<file path="src/rtl/sub_8bit_serial_pkg.sv">
// Shared constants and FSM state type for the bit-serial 8-bit subtractor.
package sub_pkg;

  localparam int WIDTH     = 8;
  localparam int CNT_WIDTH = 3;

  typedef enum logic [1:0] {
    IDLE = 2'd0,
    RUN  = 2'd1,
    DONE = 2'd2
  } state_t;

endpackage

</file>
<file path="src/rtl/sub_8bit_serial_full_subtractor.sv">
// Combinational 1-bit full subtractor: d = x - y - bin, bout is the borrow out.
module full_subtractor (
  input  logic x,
  input  logic y,
  input  logic bin,
  output logic d,
  output logic bout
);

  assign d    = x ^ y ^ bin;
  assign bout = (~x & y) | (~(x ^ y) & bin);

endmodule

</file>
<file path="src/rtl/sub_8bit_serial.sv">
// Bit-serial 8-bit subtractor: one bit per clock, LSB first, result {borrow, diff}.
// Optional signed-overflow output is enabled by defining SUB_OVF_EN.
module sub_8bit_serial
  import sub_pkg::*;
(
  input  logic             clk,
  input  logic             rst_n,
  input  logic             start,
  input  logic [WIDTH-1:0] a,
  input  logic [WIDTH-1:0] b,
  output logic             busy,
  output logic             done,
`ifdef SUB_OVF_EN
  output logic             ovf,
`endif
  output logic [WIDTH:0]   out
);

  state_t               state;
  logic [WIDTH-1:0]     a_sr;
  logic [WIDTH-1:0]     b_sr;
  logic [WIDTH-1:0]     diff_sr;
  logic                 borrow;
  logic [CNT_WIDTH-1:0] cnt;
  logic                 d_bit;
  logic                 bout_bit;
  logic                 last_bit;

  full_subtractor u_fs (
    .x   (a_sr[0]),
    .y   (b_sr[0]),
    .bin (borrow),
    .d   (d_bit),
    .bout(bout_bit)
  );

  assign last_bit = (cnt == CNT_WIDTH'(WIDTH - 1));
  assign busy     = (state == RUN);
  assign done     = (state == DONE);

  // NOTE: all state below updates with non-blocking assignments so every
  // register samples the pre-edge values of the others, as the hardware does.
  always_ff @(posedge clk or negedge rst_n) begin
    if (!rst_n) begin
      state   <= IDLE;
      a_sr    <= '0;
      b_sr    <= '0;
      diff_sr <= '0;
      borrow  <= 1'b0;
      cnt     <= '0;
      out     <= '0;
    end else begin
      case (state)
        IDLE, DONE: begin
          if (start) begin
            a_sr   <= a;
            b_sr   <= b;
            borrow <= 1'b0;
            cnt    <= '0;
            state  <= RUN;
          end else begin
            state  <= IDLE;
          end
        end
        RUN: begin
          a_sr    <= a_sr >> 1;
          b_sr    <= b_sr >> 1;
          borrow  <= bout_bit;
          diff_sr <= {d_bit, diff_sr[WIDTH-1:1]};
          cnt     <= cnt + 1'b1;
          if (last_bit) begin
            // Final bit goes straight into out; diff_sr still holds bits 0..6.
            out   <= {bout_bit, d_bit, diff_sr[WIDTH-1:1]};
            state <= DONE;
          end
        end
        default: state <= IDLE;
      endcase
    end
  end

`ifdef SUB_OVF_EN
  // On the last bit, a_sr[0]/b_sr[0] are the operand sign bits and d_bit is
  // the result sign bit, so no extra copy of the operands is needed.
  always_ff @(posedge clk or negedge rst_n) begin
    if (!rst_n) begin
      ovf <= 1'b0;
    end else if (state == RUN && last_bit) begin
      ovf <= (a_sr[0] != b_sr[0]) && (d_bit != a_sr[0]);
    end
  end
`endif

endmodule
</file>
<file path="config.mk">
export PLATFORM = ihp-sg13g2
export DESIGN_NAME = sub_8bit_serial
export DESIGN_NICKNAME = d
export VERILOG_FILES = /design/src/rtl/sub_8bit_serial_pkg.sv /design/src/rtl/sub_8bit_serial_full_subtractor.sv /design/src/rtl/sub_8bit_serial.sv
export SDC_FILE = /design/constraint.sdc
export NUM_CORES = 1
export LEC_CHECK = 0
export BUFFER_PORTS_ARGS = -buffer_cell sg13g2_buf_2
export CAP_MARGIN = 40
export CELL_PAD_IN_SITES_DETAIL_PLACEMENT = 0
export CELL_PAD_IN_SITES_GLOBAL_PLACEMENT = 1
export CORE_AREA = 24 24 113 116
export CTS_CLUSTER_DIAMETER = 60
export DETAILED_ROUTE_END_ITERATION = 8
export DIE_AREA = 0 0 137 140
export PLACE_DENSITY = 0.69
export SLEW_MARGIN = 20
export SYNTH_ARGS = -nofsm -noshare
export SYNTH_HDL_FRONTEND = slang
export SYNTH_SLANG_ARGS = --single-unit
</file>
<file path="constraint.sdc">
create_clock -name clk -period 2.1 [get_ports clk]
set_input_delay 0.21 -clock clk [delete_from_list [all_inputs] [get_ports clk]]
set_output_delay 0.21 -clock clk [all_outputs]
set_load 0.01 [all_outputs]
</file>
# Word level (Yosys, flattened, before mapping)
# Cells that the tools add are included.
# word_totals
elab_cells	36
ff_bits	39
output_inout_bits	11
# op_classes
mux	11
bitwise	7
reduce_logical	5
n_eq_ne	5
add_sub_neg	1
# ops
cell	count
$pmux 8 s2	2
$mux 8	2
$pmux 3 s2	1
$pmux 2 s2	1
$reduce_and 2->1	2
$add 3x1->3 const B	1
$eq 3x3->1 const B	1
$mux 3	1
$and 1x1->1	2
$eq 2x1->1 const B	1
$eq 2x2->1 const B	1
$logic_not 2->1	1
$mux 1	2
$mux 2	1
$ne 2x1->1 const B	1
$ne 2x2->1 const B	1
$not 1->1	2
$pmux 1 s2	1
$reduce_bool 2->1	1
$reduce_or 2->1	1
$xor 1x1->1	2
$or 1x1->1	1

# Longest topological paths before layout
# Gate-level depths: netlist of run 1.
# depth
ltp_word	5
mapped_depth	5

# Hierarchy
# From an unflattened synthesis of run 1, not the netlist that was laid out.
# unflattened
cells_unflattened	121
hier_area_um2	3060.9
# modules_own_cells
module	cells_per_inst	area_per_inst_um2	instances
sub_8bit_serial	116	3008.3	1
full_subtractor	5	52.6	1

# Least setup slack after synthesis of run 1
# No wires, ideal clock.
# synth_path
path_kind	reg2reg
from	register state[0]
to	register a_sr[4]
setup_ns	0.122
path_slack_ns	1.302
required_ns	1.978
arrival_time_ns	0.676
n_path_buf	1
stages_incl_launch_ff	5
path_cell_list	dfrbpq_1 nand2b_1 buf_2 mux2_1 mux2_1
# synth_via
elab_chain_cells	4
word_cells_on_any_way	8
cone_classes	3 x eq/ne; 1 x mux; 4 x reduce/logical
# synth_lines
item	line	rtl
start, declared	sub_8bit_serial.sv:19	state_t state;
start signal, assigned	sub_8bit_serial.sv:45	state <= IDLE;
start signal, assigned	sub_8bit_serial.sv:60	state <= RUN;
start signal, assigned	sub_8bit_serial.sv:62	state <= IDLE;
$eq 2x2->1 or $logic_not 2->1 (tied branches)	sub_8bit_serial.sv:53	case (state)
$reduce_or 2->1	sub_8bit_serial.sv:53	
$ne 2x2->1 (no source line) or $reduce_bool 2->1 (tied branches)	--	
$reduce_and 2->1 (no source line)	--	
end signal, assigned	sub_8bit_serial.sv:66	a_sr <= a_sr >> 1;
end, declared	sub_8bit_serial.sv:20	logic [WIDTH-1:0] a_sr;
# Parallel ways exist; a longest one is shown, timed or not.
# A chain may end at the register's enable or synchronous reset.

# Worst setup path in the final report of run 1
# layout_path
from	register state[1]
to	register a_sr[6]
# The elaborated chain is that of the path after synthesis.

==> summary.md, run 1 <==
| Metric | Value |
|---|---|
| Status | finished clean |
| Post-synthesis compound-gate area fraction | 0.03407 |
| Port Buf Inserts | 29 |
| Cell with the most instances after synthesis | mux2_1 |
| Fin crit share | 0.5628 |
| Pre-Repair DR Iteration Count | 3 |
| Gr usage total | 0.03739 |
| GRT overflow | 0 |
| Launch point of the critical path | state[1] |
| Data required, critical path | 2.21 ns |
| Chip height | 140 um |
| Die ar. | 0.01918 sq mm |
| Worst EP arrival | 1.30 ns |
| # rows | 23 |
| Largest family of logic cells by synthesized area | multiplexers |
| Synthesized instance count | 121 |
| Critical Path Start Type | register |
| Area fraction of the dominant cell type after synthesis | 0.6133 |
| Yosys top cell by area | dfrbpq_1 |
| Skew final | 0.003886 ns |
| Combinational power share | 0.264 |
| Grt Metal3 use | 0.05052 |
| Vias in the first global route | 1,133 |
| Worst skew pair latency | 0.23 ns |
| Most frequent CP cell | buf_1 |
| Max-fanout violation count | 0 |
| Core Area | 0.007720 sq mm |
| DR WL/cell | 28.54 um |
| VDD IR max | 2872 uV |
| Critical Path Fanout Max | 8 |
| Static leakage | 0.2824 uW |
| Clock sink count | 38 |
| CTS buffer count | 9 |
| Slew margin rel. | 0.9035 |
| Mapped Nets | 140 |
| RSZ-0062 raised after global routing | no |
| CTS max path bufs | 2 |
| Crit-path cells | nand2b_2 -> buf_1 -> buf_1 -> buf_1 -> mux2_1 |
| CTS tree | built |
| Antenna Nets Post-Route | 0 |
| # resized after CTS | 0 |
| Simple-Gate Fraction of Synth Area | 0.05081 |
| # nets final | 187 |
| Clock slew at reported path FFs | 0.04 ns |
| Sw Share | 0.2140 |
| Worst path top cell family by delay | buffers and inverters |
| Synth area leaders | dfrbpq_1 61%, mux2_1 26%, o21ai_1 2.7% |
| Number of antenna diodes | 0 |
| DR WL Metal4 | 4 um |
| Final setup fails | 0 |
| Clock share of power | 0.128 |
| Initial antenna violation count | 0 |
| Vias | 1,006 |
| H-tree Lvls | 3 |
| Crit path buffers/inverters | 3 |
| Slowest CP cell | buf_1 |
| Tap cells | 0 |
| Metal2 Use GR | 0.1061 |
| Post-synthesis mux area share | 0.2630 |
| Gr busiest metal | Metal2 |
| Final WL | 4.795 mm |
| Seq/Total Area, Yosys | 0.6133 |
| DP HPWL | 3.724 mm |
| RR Startpoint | state[1] |
| Drc violations | 0 |
| WL Metal2 | 2.906 mm |
| Largest net degree at the start of global routing | 9 |
| Crit path time final | 1.182 ns |
| Post-synth cell types | 21 |
| First-pass GRT wire length | 7.660 mm |
| Setup crit end kind | register |
| Syn avg cell area | 25.09 sq um |
| Sequential share of power | 0.608 |
| GPL Wtd Cong | 0.4613 |
| Synth-to-Final Area Change | 14.41% |
| Metal3 Wirelength | 1.884 mm |
| Slew Viols, Final | 0 |
| Ports | 30 |
| FMAX | 846.1 MHz |
| Vias per cell | 5.988 |
| Post-Layout Inst Area | 0.003473 sq mm |
| Worst hold start | a[7] |
| Max cap viols | 0 |
| Xor/xnor cell area share of the yosys netlist | 0.009564 |
| Min-delay worst type | input port to register |
| Hold Violations, Final | 0 |
| Post-CTS Setup Inserts | 0 |
| Root Driver | buf_4 |
| Yosys reg bits | 38 |
| Setup TNS | 0 ns |
| Synth Cell Area | 0.003035 sq mm |
| Worst Tran Pin Value | 0.2420 ns |
| 1st-iter DRT viols | 39 |
| Synth cell count leaders | 44 x mux2_1, 38 x dfrbpq_1, 9 x o21ai_1, 6 x nand3_1, 3 x inv_1 |
| Starting Density | 0.3932 |
| Hold buffer count at CTS | 0 |
| DIE WIDTH | 137 um |
| Metal4 Resource Use GR | 0 |
| DP Area | 0.003331 sq mm |
| Pwr/cell area | 723.6 mW/mm^2 |
| Sw power | 537.7 uW |
| YS warnings | 1 |
| Ys flop type | dfrbpq_1 |
| Share of layout cells above drive strength 1 | 0.2500 |
| Critical path type | register to register |
| Critical path's largest stage delay | 0.23 ns |
| Cell-internal power | 1975 uW |
[flip-flops by register name, summed over array words and instances, names as in the netlist]
register	cells
out	9
cnt	3
diff_sr	7
borrow	1
a_sr	8
state	2
b_sr	8
[cell families (layout without fill, tap and decap cells)]
logic type	count (synthesis)	count (layout)
xor+xnor	2	2
compound gates	11	11
flops	38	38
simple gates	16	16
mux	44	44
buf+inv	10	57
[worst register-to-register path: stages, from the launching register on]
cell,delay (ns)
dfrbpq_1,0.18
nand2b_2,0.13
buf_1,0.14
buf_1,0.18
buf_1,0.23
mux2_1,0.21
[cell type report]
| class | count | area [sq um] |
|---|---|---|
| Fill cell | 462 | 4248 |
| Sequential cell | 38 | 1862 |
| Multi-Input combinational cell | 73 | 1085 |
| Timing Repair Buffer | 41 | 350.2 |
| Clock buffer | 9 | 130.6 |
| Inverter | 5 | 34.47 |
| Clock inverter | 2 | 10.89 |
[metal layers]
metal | vias to the layer above | share of wire
Metal5 | - | 0
Metal3 | 2 | 0.39
Metal1 | 554 | -
Metal4 | 0 | 0.00083
Metal2 | 450 | 0.61
[through the flow]
step                      setup WS, ns  std cells    util  hold slack [ns]  total power, uW
after floorplan                  1.302        121       -           0.2664             2025
after global placement          0.9479        157  0.4315           0.2759             2204
after detailed placement        0.9069        157  0.4315           0.2825             2219
after CTS                       0.8894        168  0.4498           0.1437             2548
after global routing            0.8132        168  0.4498           0.1254             2663
final                           0.9181        168  0.4498           0.1498             2513
[cells in the final DEF, fill, tap and decap left out, types with 2 or more instances in the layout]
cell       n
buf_1     12
buf_4      9
dfrbpq_1  38
nand2_1    2
nor2b_1    2
xnor2_1    2
buf_2     29
mux2_1    44
nand3_1    6
inv_1      5
o21ai_1    9
[path summary, 6_finish.rpt]
path | end | slack, ns | cells after the start
max | a_sr[6] | 0.92 | 5
min | a_sr[7] | 0.15 | 3
max reg2reg | a_sr[6] | 0.92 | 5
min reg2reg | a_sr[7] | 0.29 | 2
max in group asynchronous | out[6] | 1.42 | 3
min in group asynchronous | a_sr[6] | 0.20 | 1
[power by group through the flow]
stage	registers, uW	logic, uW	clock network (uW)
2_1_floorplan	1520	501	0
3_3_place_gp	1540	667	0
3_5_place_dp	1550	674	0
4_1_cts	1530	683	332
5_1_grt	1560	737	369
6_report	1530	664	321
Power figures use the tool's default switching activity.
==> run 2, diff against run 1 <==
Settings changed: ABC_AREA set to 1, CORE_AREA 24 24 113 116 to 24 24 115 118, DIE_AREA 0 0 137 140 to 0 0 139 142, PLACE_DENSITY 0.69 to 0.75.
Clock period 2.1 ns to 1 ns, I/O delays scaled along.
==> summary.md, run 2 <==
| Metric | Value |
|---|---|
| Status | finished clean (unchanged) |
| Synth Cell Area | 0.003157 sq mm (was 0.003035 sq mm) |
| 1st-iter DRT viols | 61 (was 39) |
| Grt Metal3 use | 0.06764 (was 0.05052) |
| Worst Tran Pin Value | 0.2264 ns (was 0.2420 ns) |
| Gr busiest metal | Metal2 (unchanged) |
| Clock sink count | 38 (unchanged) |
| Tap cells | 0 (unchanged) |
| Cells on Worst Hold Path | 3 (unchanged) |
| Sequential share of power | 0.570 (was 0.608) |
| Share of layout cells above drive strength 1 | 0.2143 (was 0.2500) |
| Gr usage total | 0.04029 (was 0.03739) |
| Seq/Total Area, Yosys | 0.5897 (was 0.6133) |
| Vias per cell | 5.294 (was 5.988) |
| Metal2 Use GR | 0.09706 (was 0.1061) |
| Hold buffer count at CTS | 0 (unchanged) |
| Data required, critical path | 0.90 ns (was 2.21 ns) |
| Largest family of logic cells by synthesized area | simple AND/OR/NAND/NOR gates (was multiplexers) |
| Setup TNS | 0 ns (unchanged) |
| Yosys reg bits | 38 (unchanged) |
| Worst EP arrival | 0.80 ns (was 1.30 ns) |
| GPL Wtd Cong | 0.4943 (was 0.4613) |
| Hold Violations, Final | 0 (unchanged) |
| DP HPWL | 4.171 mm (was 3.724 mm) |
| Top reg by flops | out (unchanged) |
| Crit path time final | 0.8991 ns |
| Number of antenna diodes | 0 (unchanged) |
| Worst path top cell family by delay | buffers and inverters (unchanged) |
| # nets final | 271 (was 187) |
| Port Buf Inserts | 29 (unchanged) |
| Most common cell after layout, fill and taps aside | nand2_1 (was mux2_1) |
| Slew margin rel. | 0.9097 (was 0.9035) |
| Clock slew at reported path FFs | 0.04 ns (about the same) |
| Drc violations | 0 (unchanged) |
| Synth cell count leaders | 41 x nand2_1, 38 x dfrbpq_1, 29 x inv_1, 26 x o21ai_1 (was 44 x mux2_1, 38 x dfrbpq_1, 9 x o21ai_1, 6 x nand3_1, 3 x inv_1) |
| YS warnings | 1 (unchanged) |
| Die ar. | 0.01974 sq mm (was 0.01918 sq mm) |
| Critical Path Fanout Max | 8 (unchanged) |
| H-tree Lvls | 3 (unchanged) |
| Combinational power share | 0.313 (was 0.264) |
| Pwr/cell area | 1558 mW/mm^2 (was 723.6 mW/mm^2) |
| Critical Path Start Type | register (unchanged) |
| Total power | 5704 uW (was 2513 uW) |
| Mapped Nets | 219 (was 140) |
| Largest net degree at the start of global routing | 9 (unchanged) |
| Area fraction of the dominant cell type after synthesis | 0.5897 (was 0.6133) |
| Synth-to-Final Area Change | 15.98% (was 14.41%) |
| RSZ-0062 raised after global routing | no (unchanged) |
| FMAX | 1112 MHz |
| Post-synth cell types | 15 (was 21) |
| R2R cell count | 6 (was 5) |
| Top flop regs | out (9), a_sr (8), b_sr (8) (unchanged) |
| Max cap viols | 0 (unchanged) |
| VDD IR max | 10,490 uV (was 2872 uV) |
| Root Driver | buf_4 (unchanged) |
| Clock share of power | 0.117 (was 0.128) |
| Yosys top cell by area | dfrbpq_1 (unchanged) |
| Final WL | 5.368 mm (was 4.795 mm) |
| Post-CTS Setup Inserts | 0 (unchanged) |
| First-pass GRT wire length | 8.647 mm (was 7.660 mm) |
| Ys flop type | dfrbpq_1 (unchanged) |
| Min-delay worst type | input port to register (unchanged) |
| Crit-path cells | inv_1 -> nor2_2 -> buf_4 -> buf_2 (was nand2b_2 -> buf_1 -> buf_1 -> buf_1 -> mux2_1) |
| GRT overflow | 0 (unchanged) |
| CTS max path bufs | 2 (unchanged) |
| DIE WIDTH | 139 um (was 137 um) |
| Xor/xnor cell area share of the yosys netlist | 0 (was 0.009564) |
| Setup crit end kind | output pin (was register) |
| Ports | 30 (unchanged) |
| Synth area leaders | dfrbpq_1 59%, nand2_1 9.4%, o21ai_1 7.5% (was dfrbpq_1 61%, mux2_1 26%, o21ai_1 2.7%) |
| CTS buffer count | 9 (unchanged) |
| Post-synthesis compound-gate area fraction | 0.09483 (was 0.03407) |
| Syn avg cell area | 15.79 sq um (was 25.09 sq um) |
| Vias in the first global route | 1,412 (was 1,133) |
| Sw power | 1577 uW (was 537.7 uW) |
| Skew final | 0.004158 ns (was 0.003886 ns) |
| Cell-internal power | 4126 uW (was 1975 uW) |
| Critical path type | register to output pin (was register to register) |
| Synthesized instance count | 200 (was 121) |
| Slowest CP cell | dfrbpq_1 (was buf_1) |
| Antenna Nets Post-Route | 0 (unchanged) |
| Simple-Gate Fraction of Synth Area | 0.2345 (was 0.05081) |
| Core Area | 0.008230 sq mm (was 0.007720 sq mm) |
| Slew Viols, Final | 0 (unchanged) |
| Starting Density | 0.3836 (was 0.3932) |
| Max-fanout violation count | 0 (unchanged) |
| # rows | 24 (was 23) |
| Metal4 Resource Use GR | 0 (unchanged) |
| Worst skew pair latency | 0.22 ns (was 0.23 ns) |
| Initial antenna violation count | 0 (unchanged) |
| DR WL/cell | 21.30 um (was 28.54 um) |
| Critical path's largest stage delay | 0.20 ns (was 0.23 ns) |
| Fin crit share | 0.8991 |
| Most frequent cells in the layout | 40 x nand2_1, 38 x dfrbpq_1, 34 x buf_2 (was 44 x mux2_1, 38 x dfrbpq_1, 29 x buf_2) |
| Static leakage | 0.2963 uW (was 0.2824 uW) |
| Sw Share | 0.2765 (was 0.2140) |
| Pre-Repair DR Iteration Count | 4 (was 3) |
| Final setup fails | 0 (unchanged) |
| Cell with the most instances after synthesis | nand2_1 (was mux2_1) |
| Post-synthesis mux area share | 0 (was 0.2630) |
| CTS tree | built (unchanged) |
| Crit path buffers/inverters | 3 (unchanged) |
| Chip height | 142 um (was 140 um) |
| Largest register FFs | 9 (unchanged) |
| Worst path depth | 4 (was 5) |
| Vias | 1,334 (was 1,006) |
[run 2: cell count changes in the layout (fill, tap and decap cells not counted), moves of 7 or more]
cell      before  now
mux2_1        44    0
nand2b_1       1   17
nand2_1        2   40
o21ai_1        9   26
inv_1          5   31
nand3_1        6   17
nor2_1         1    8
[run 2: layout make-up]
type	instances	area, sq um
multi-input cells	123	1047
flip-flops and latches	38	1862
clock buffers	9	130.6
clock inverters	2	10.89
inverters	30	165.1
fillers	536	4569
repair buffers	50	446.3
[run 2: worst register-to-register path, stage delays in order, from the launching register on]
cell      delay (ns)
dfrbpq_1        0.19
inv_1           0.06
nand2_1         0.08
nand2_2         0.08
buf_1           0.18
nand3_1         0.12
o21ai_1         0.06
[run 2: what timing repair did]
| item | 4_1_cts | 5_1_grt |
|---|---|---|
| endpoints found under the setup margin | 1 | 10 |
| endpoints found under the hold margin | 0 | 0 |
| pin swaps | 0 | 1 |
| cloned | 0 | 0 |
| gates resized for setup | 2 | 5 |
[run 2: power by group through the flow]
stage | clock network, uW | logic, uW | registers, uW
global route | 747 | 2090 | 3300
global placement | 0 | 1740 | 3260
CTS | 686 | 1800 | 3260
floorplan | 0 | 1220 | 3270
detailed placement | 0 | 1770 | 3280
finish | 668 | 1780 | 3250
[run 2: final timing paths]
kind	slack (ns)	startpoint	endpoint
max	0.10	state[0]	busy
min	0.06	b[7]	b_sr[7]
max reg2reg	0.10	state[0]	b_sr[2]
min reg2reg	0.29	b_sr[7]	b_sr[7]
max in group asynchronous	0.60	rst_n	a_sr[2]
min in group asynchronous	0.11	rst_n	out[6]
[run 2: stage by stage]
| step | hold WS (ns) | util | cell area [sq um] | worst slack [ns] | cells |
|---|---|---|---|---|---|
| 2_1_floorplan | 0.1970 | - | 3157 | 0.1747 | 200 |
| 3_3_place_gp | 0.2764 | 0.4253 | 3500 | 0.09790 | 241 |
| 3_5_place_dp | 0.2837 | 0.4253 | 3500 | 0.06436 | 241 |
| 4_1_cts | 0.05487 | 0.4433 | 3649 | 0.002371 | 252 |
| 5_1_grt | 0.05620 | 0.4449 | 3661 | 0.003878 | 252 |
| 6_report | 0.06182 | 0.4449 | 3661 | 0.1009 | 252 |
[run 2: cell families after synthesis]
group	count (synthesis)
AND/OR/NAND/NOR	90
buffers and inverters	39
flip-flops	38
AO/OA/AOI/OAI	33
[run 2: per-layer routing]
layer,wire [um],up-vias
Metal4,17,0
Metal5,0,-
Metal1,-,764
Metal3,2469,7
Metal2,2881,563
==> run 3, diff against run 2 <==
Settings changed: CORE_AREA 24 24 115 118 to 24 24 117 120, DIE_AREA 0 0 139 142 to 0 0 141 144, PLACE_DENSITY 0.75 to 0.76, SYNTH_HIERARCHICAL set to 1.
==> summary.md, run 3 <==
| Metric | Value |
|---|---|
| Skew final | 0.006320 ns (was 0.004158 ns) |
| Vias in the first global route | 1,534 (was 1,412) |
| Data required, critical path | 0.90 ns (about the same) |
| Vias | 1,433 (was 1,334) |
| Synth Cell Area | 0.003377 sq mm (was 0.003157 sq mm) |
| Fin crit share | 0.9122 (was 0.8991) |
| Slew Viols, Final | 0 (unchanged) |
| # fillers | 515 (was 536) |
| Area fraction of the dominant cell type after synthesis | 0.5513 (was 0.5897) |
| Final setup fails | 0 (unchanged) |
| Fin cells | 275 (was 252) |
| Number of antenna diodes | 0 (unchanged) |
| Initial antenna violation count | 0 (unchanged) |
| Ports | 30 (unchanged) |
| Final WL | 5.651 mm (was 5.368 mm) |
| CTS max path bufs | 2 (unchanged) |
| Max cap viols | 0 (unchanged) |
| Hold Violations, Final | 0 (unchanged) |
| Worst Tran Pin Value | 0.1618 ns (was 0.2264 ns) |
| Yosys reg bits | 38 (unchanged) |
| Critical path type | register to output pin (unchanged) |
| Largest register FFs | 9 (unchanged) |
| Pre-CTS WS | 0.1311 ns (was 0.06436 ns) |
| WL Metal2 | 3.147 mm (was 2.881 mm) |
| Max-fanout violation count | 0 (unchanged) |
| Setup crit end kind | output pin (unchanged) |
| Clock sink count | 38 (unchanged) |
| Min-delay worst type | input port to register (unchanged) |
| Synth-to-Final Area Change | 13.86% (was 15.98%) |
| DR WL Metal4 | 39 um (was 17 um) |
| Port Buf Inserts | 29 (unchanged) |
| Setup TNS | 0 ns (unchanged) |
| Vias per cell | 5.211 (was 5.294) |
| Worst hold start | a[7] (was b[7]) |
| Yosys top cell by area | dfrbpq_1 (unchanged) |
| # rows | 24 (unchanged) |
| 1st-iter DRT viols | 77 (was 61) |
| Register Area | 0.001863 sq mm (was 0.001862 sq mm) |
| R2R Setup Slk | 0.11 ns (was 0.10 ns) |
| Share of layout cells above drive strength 1 | 0.2182 (was 0.2143) |
| Top flop regs | out (9), a_sr (8), b_sr (8) (unchanged) |
| CTS tree | built (unchanged) |
| Pre-Repair DR Iteration Count | 4 (unchanged) |
| H-tree Lvls | 3 (unchanged) |
| Status | finished clean (unchanged) |
| Gr usage total | 0.04124 (was 0.04029) |
| Chip height | 144 um (was 142 um) |
| Static leakage | 0.3020 uW (was 0.2963 uW) |
| Synthesized instance count | 222 (was 200) |
| GRT overflow | 0 (unchanged) |
| Starting Density | 0.4018 (was 0.3836) |
| FMAX | 1096 MHz (was 1112 MHz) |
| DIE WIDTH | 141 um (was 139 um) |
| Ys flop type | dfrbpq_1 (unchanged) |
| Largest net degree at the start of global routing | 9 (unchanged) |
| Metal3 Wirelength | 2.465 mm (was 2.469 mm) |
| RSZ-0062 raised after global routing | no (unchanged) |
| Placed cells | 264 (was 241) |
| Critical Path Fanout Max | 8 (unchanged) |
| VDD IR max | 14,760 uV (was 10,490 uV) |
| Hold Path End | a_sr[7] (was b_sr[7]) |
| Die ar. | 0.02030 sq mm (was 0.01974 sq mm) |
| Most frequent cells in the layout | 107 x nand2_1, 37 x dfrbpq_1, 34 x buf_2 (was 40 x nand2_1, 38 x dfrbpq_1, 34 x buf_2) |
| Worst flop-to-flop path endpoint | out[5] (was b_sr[2]) |
| Slew margin rel. | 0.9355 (was 0.9097) |
| First-pass GRT wire length | 9.237 mm (was 8.647 mm) |
| Cell with the most instances after synthesis | nand2_1 (unchanged) |
| Pwr/cell area | 1480 mW/mm^2 (was 1558 mW/mm^2) |
| Top reg by flops | out (unchanged) |
| Seq/Total Area, Yosys | 0.5513 (was 0.5897) |
| Cells on Worst Hold Path | 3 (unchanged) |
| Mapped Nets | 241 (was 219) |
| Syn avg cell area | 15.21 sq um (was 15.79 sq um) |
| Most common cell after layout, fill and taps aside | nand2_1 (unchanged) |
| Synth area leaders | dfrbpq_1 55%, nand2_1 23%, nand3_1 7.0% (was dfrbpq_1 59%, nand2_1 9.4%, o21ai_1 7.5%) |
| Drc violations | 0 (unchanged) |
| Worst EP arrival | 0.81 ns (was 0.80 ns) |
| Core Area | 0.008404 sq mm (was 0.008230 sq mm) |
| RR Startpoint | cnt[0] (was state[0]) |
| CTS buffer count | 9 (unchanged) |
| Root Driver | buf_4 (unchanged) |
| GPL Wtd Cong | 0.4757 (was 0.4943) |
| Launch point of the critical path | state[0] (unchanged) |
| Worst skew pair latency | 0.22 ns (about the same) |
| Hold buffer count at CTS | 0 (unchanged) |
| Crit path time final | 0.9122 ns (was 0.8991 ns) |
| DR WL/cell | 20.55 um (was 21.30 um) |
| Final setup margin | 0.08779 ns (was 0.1009 ns) |
| # nets final | 294 (was 271) |
| Tap cells | 0 (unchanged) |
| Critical Path Start Type | register (unchanged) |
| YS warnings | 4 (was 1) |
| Antenna Nets Post-Route | 0 (unchanged) |
| Synth cell count leaders | 107 x nand2_1, 38 x dfrbpq_1, 26 x nand3_1, 11 x inv_1, 11 x o21ai_1 (was 41 x nand2_1, 38 x dfrbpq_1, 29 x inv_1, 26 x o21ai_1) |
| Multi-input gate area | 0.001246 sq mm (was 0.001047 sq mm) |
| Util after Layout | 0.4575 (was 0.4449) |
| Clock slew at reported path FFs | 0.04 ns (about the same) |
| DP HPWL | 4.300 mm (was 4.171 mm) |
| Post-synth cell types | 16 (was 15) |
| R2R cell count | 6 (unchanged) |
==> run 3: how the worst max path moves through the flow <==
| stage | slack, ns | endpoint |
|---|---|---|
| floorplan | 0.23 | a_sr[7] |
| global placement | 0.14 | out[0] |
| detailed placement | 0.13 | out[1] |
| CTS | 0.01 | busy |
| global route | 0.001 | out[1] |
| finish | 0.09 | busy |
==> run 3: cells by family after synthesis <==
kind of cell | share of synthesized area
flops | 0.5513
buf+inv | 0.07953
compound gates | 0.03224
mux | 0.005373
simple gates | 0.3315
==> run 3: power by group <==
part           internal, uW  total, uW  switching (uW)
clock                   335        668             332
sequential             3020       3250             233
combinational           723       1770            1050
total                  4070       5690            1620
==> run 3: cell type report <==
| type | instances | area share |
|---|---|---|
| Clock buffer | 9 | 0.03398 |
| Clock inverter | 2 | 0.002832 |
| Inverter | 16 | 0.02596 |
| Multi-Input combinational cell | 157 | 0.3242 |
| Sequential cell | 38 | 0.4847 |
| Timing Repair Buffer | 53 | 0.1284 |
==> run 3: repair_timing <==
item	in CTS	in global routing
endpoints found under the setup margin	1	2
gates resized for setup	1	2
setup buffers	0	0
cloned	0	0
==> run 3: metal layers <==
layer | share of wire | global-route usage
Metal2 | 0.56 | 0.1055
Metal3 | 0.44 | 0.06359
Metal4 | 0.0069 | 0
Metal5 | 0 | 0
==> run 3: worst max-delay path, stage by stage (launching register included) <==
cell and delay, ns:
dfrbpq_2 0.22, inv_4 0.03, nor2_2 0.10, buf_4 0.14, buf_2 0.09
==> run 3: stage by stage <==
step	power, uW	hold slack [ns]	cell area [sq um]
4_1_cts	5741	0.02978	3837
6_report	5690	0.03644	3845
3_3_place_gp	5034	0.2686	3694
3_5_place_dp	5057	0.2716	3694
5_1_grt	6120	0.02820	3845
2_1_floorplan	4626	0.1970	3377
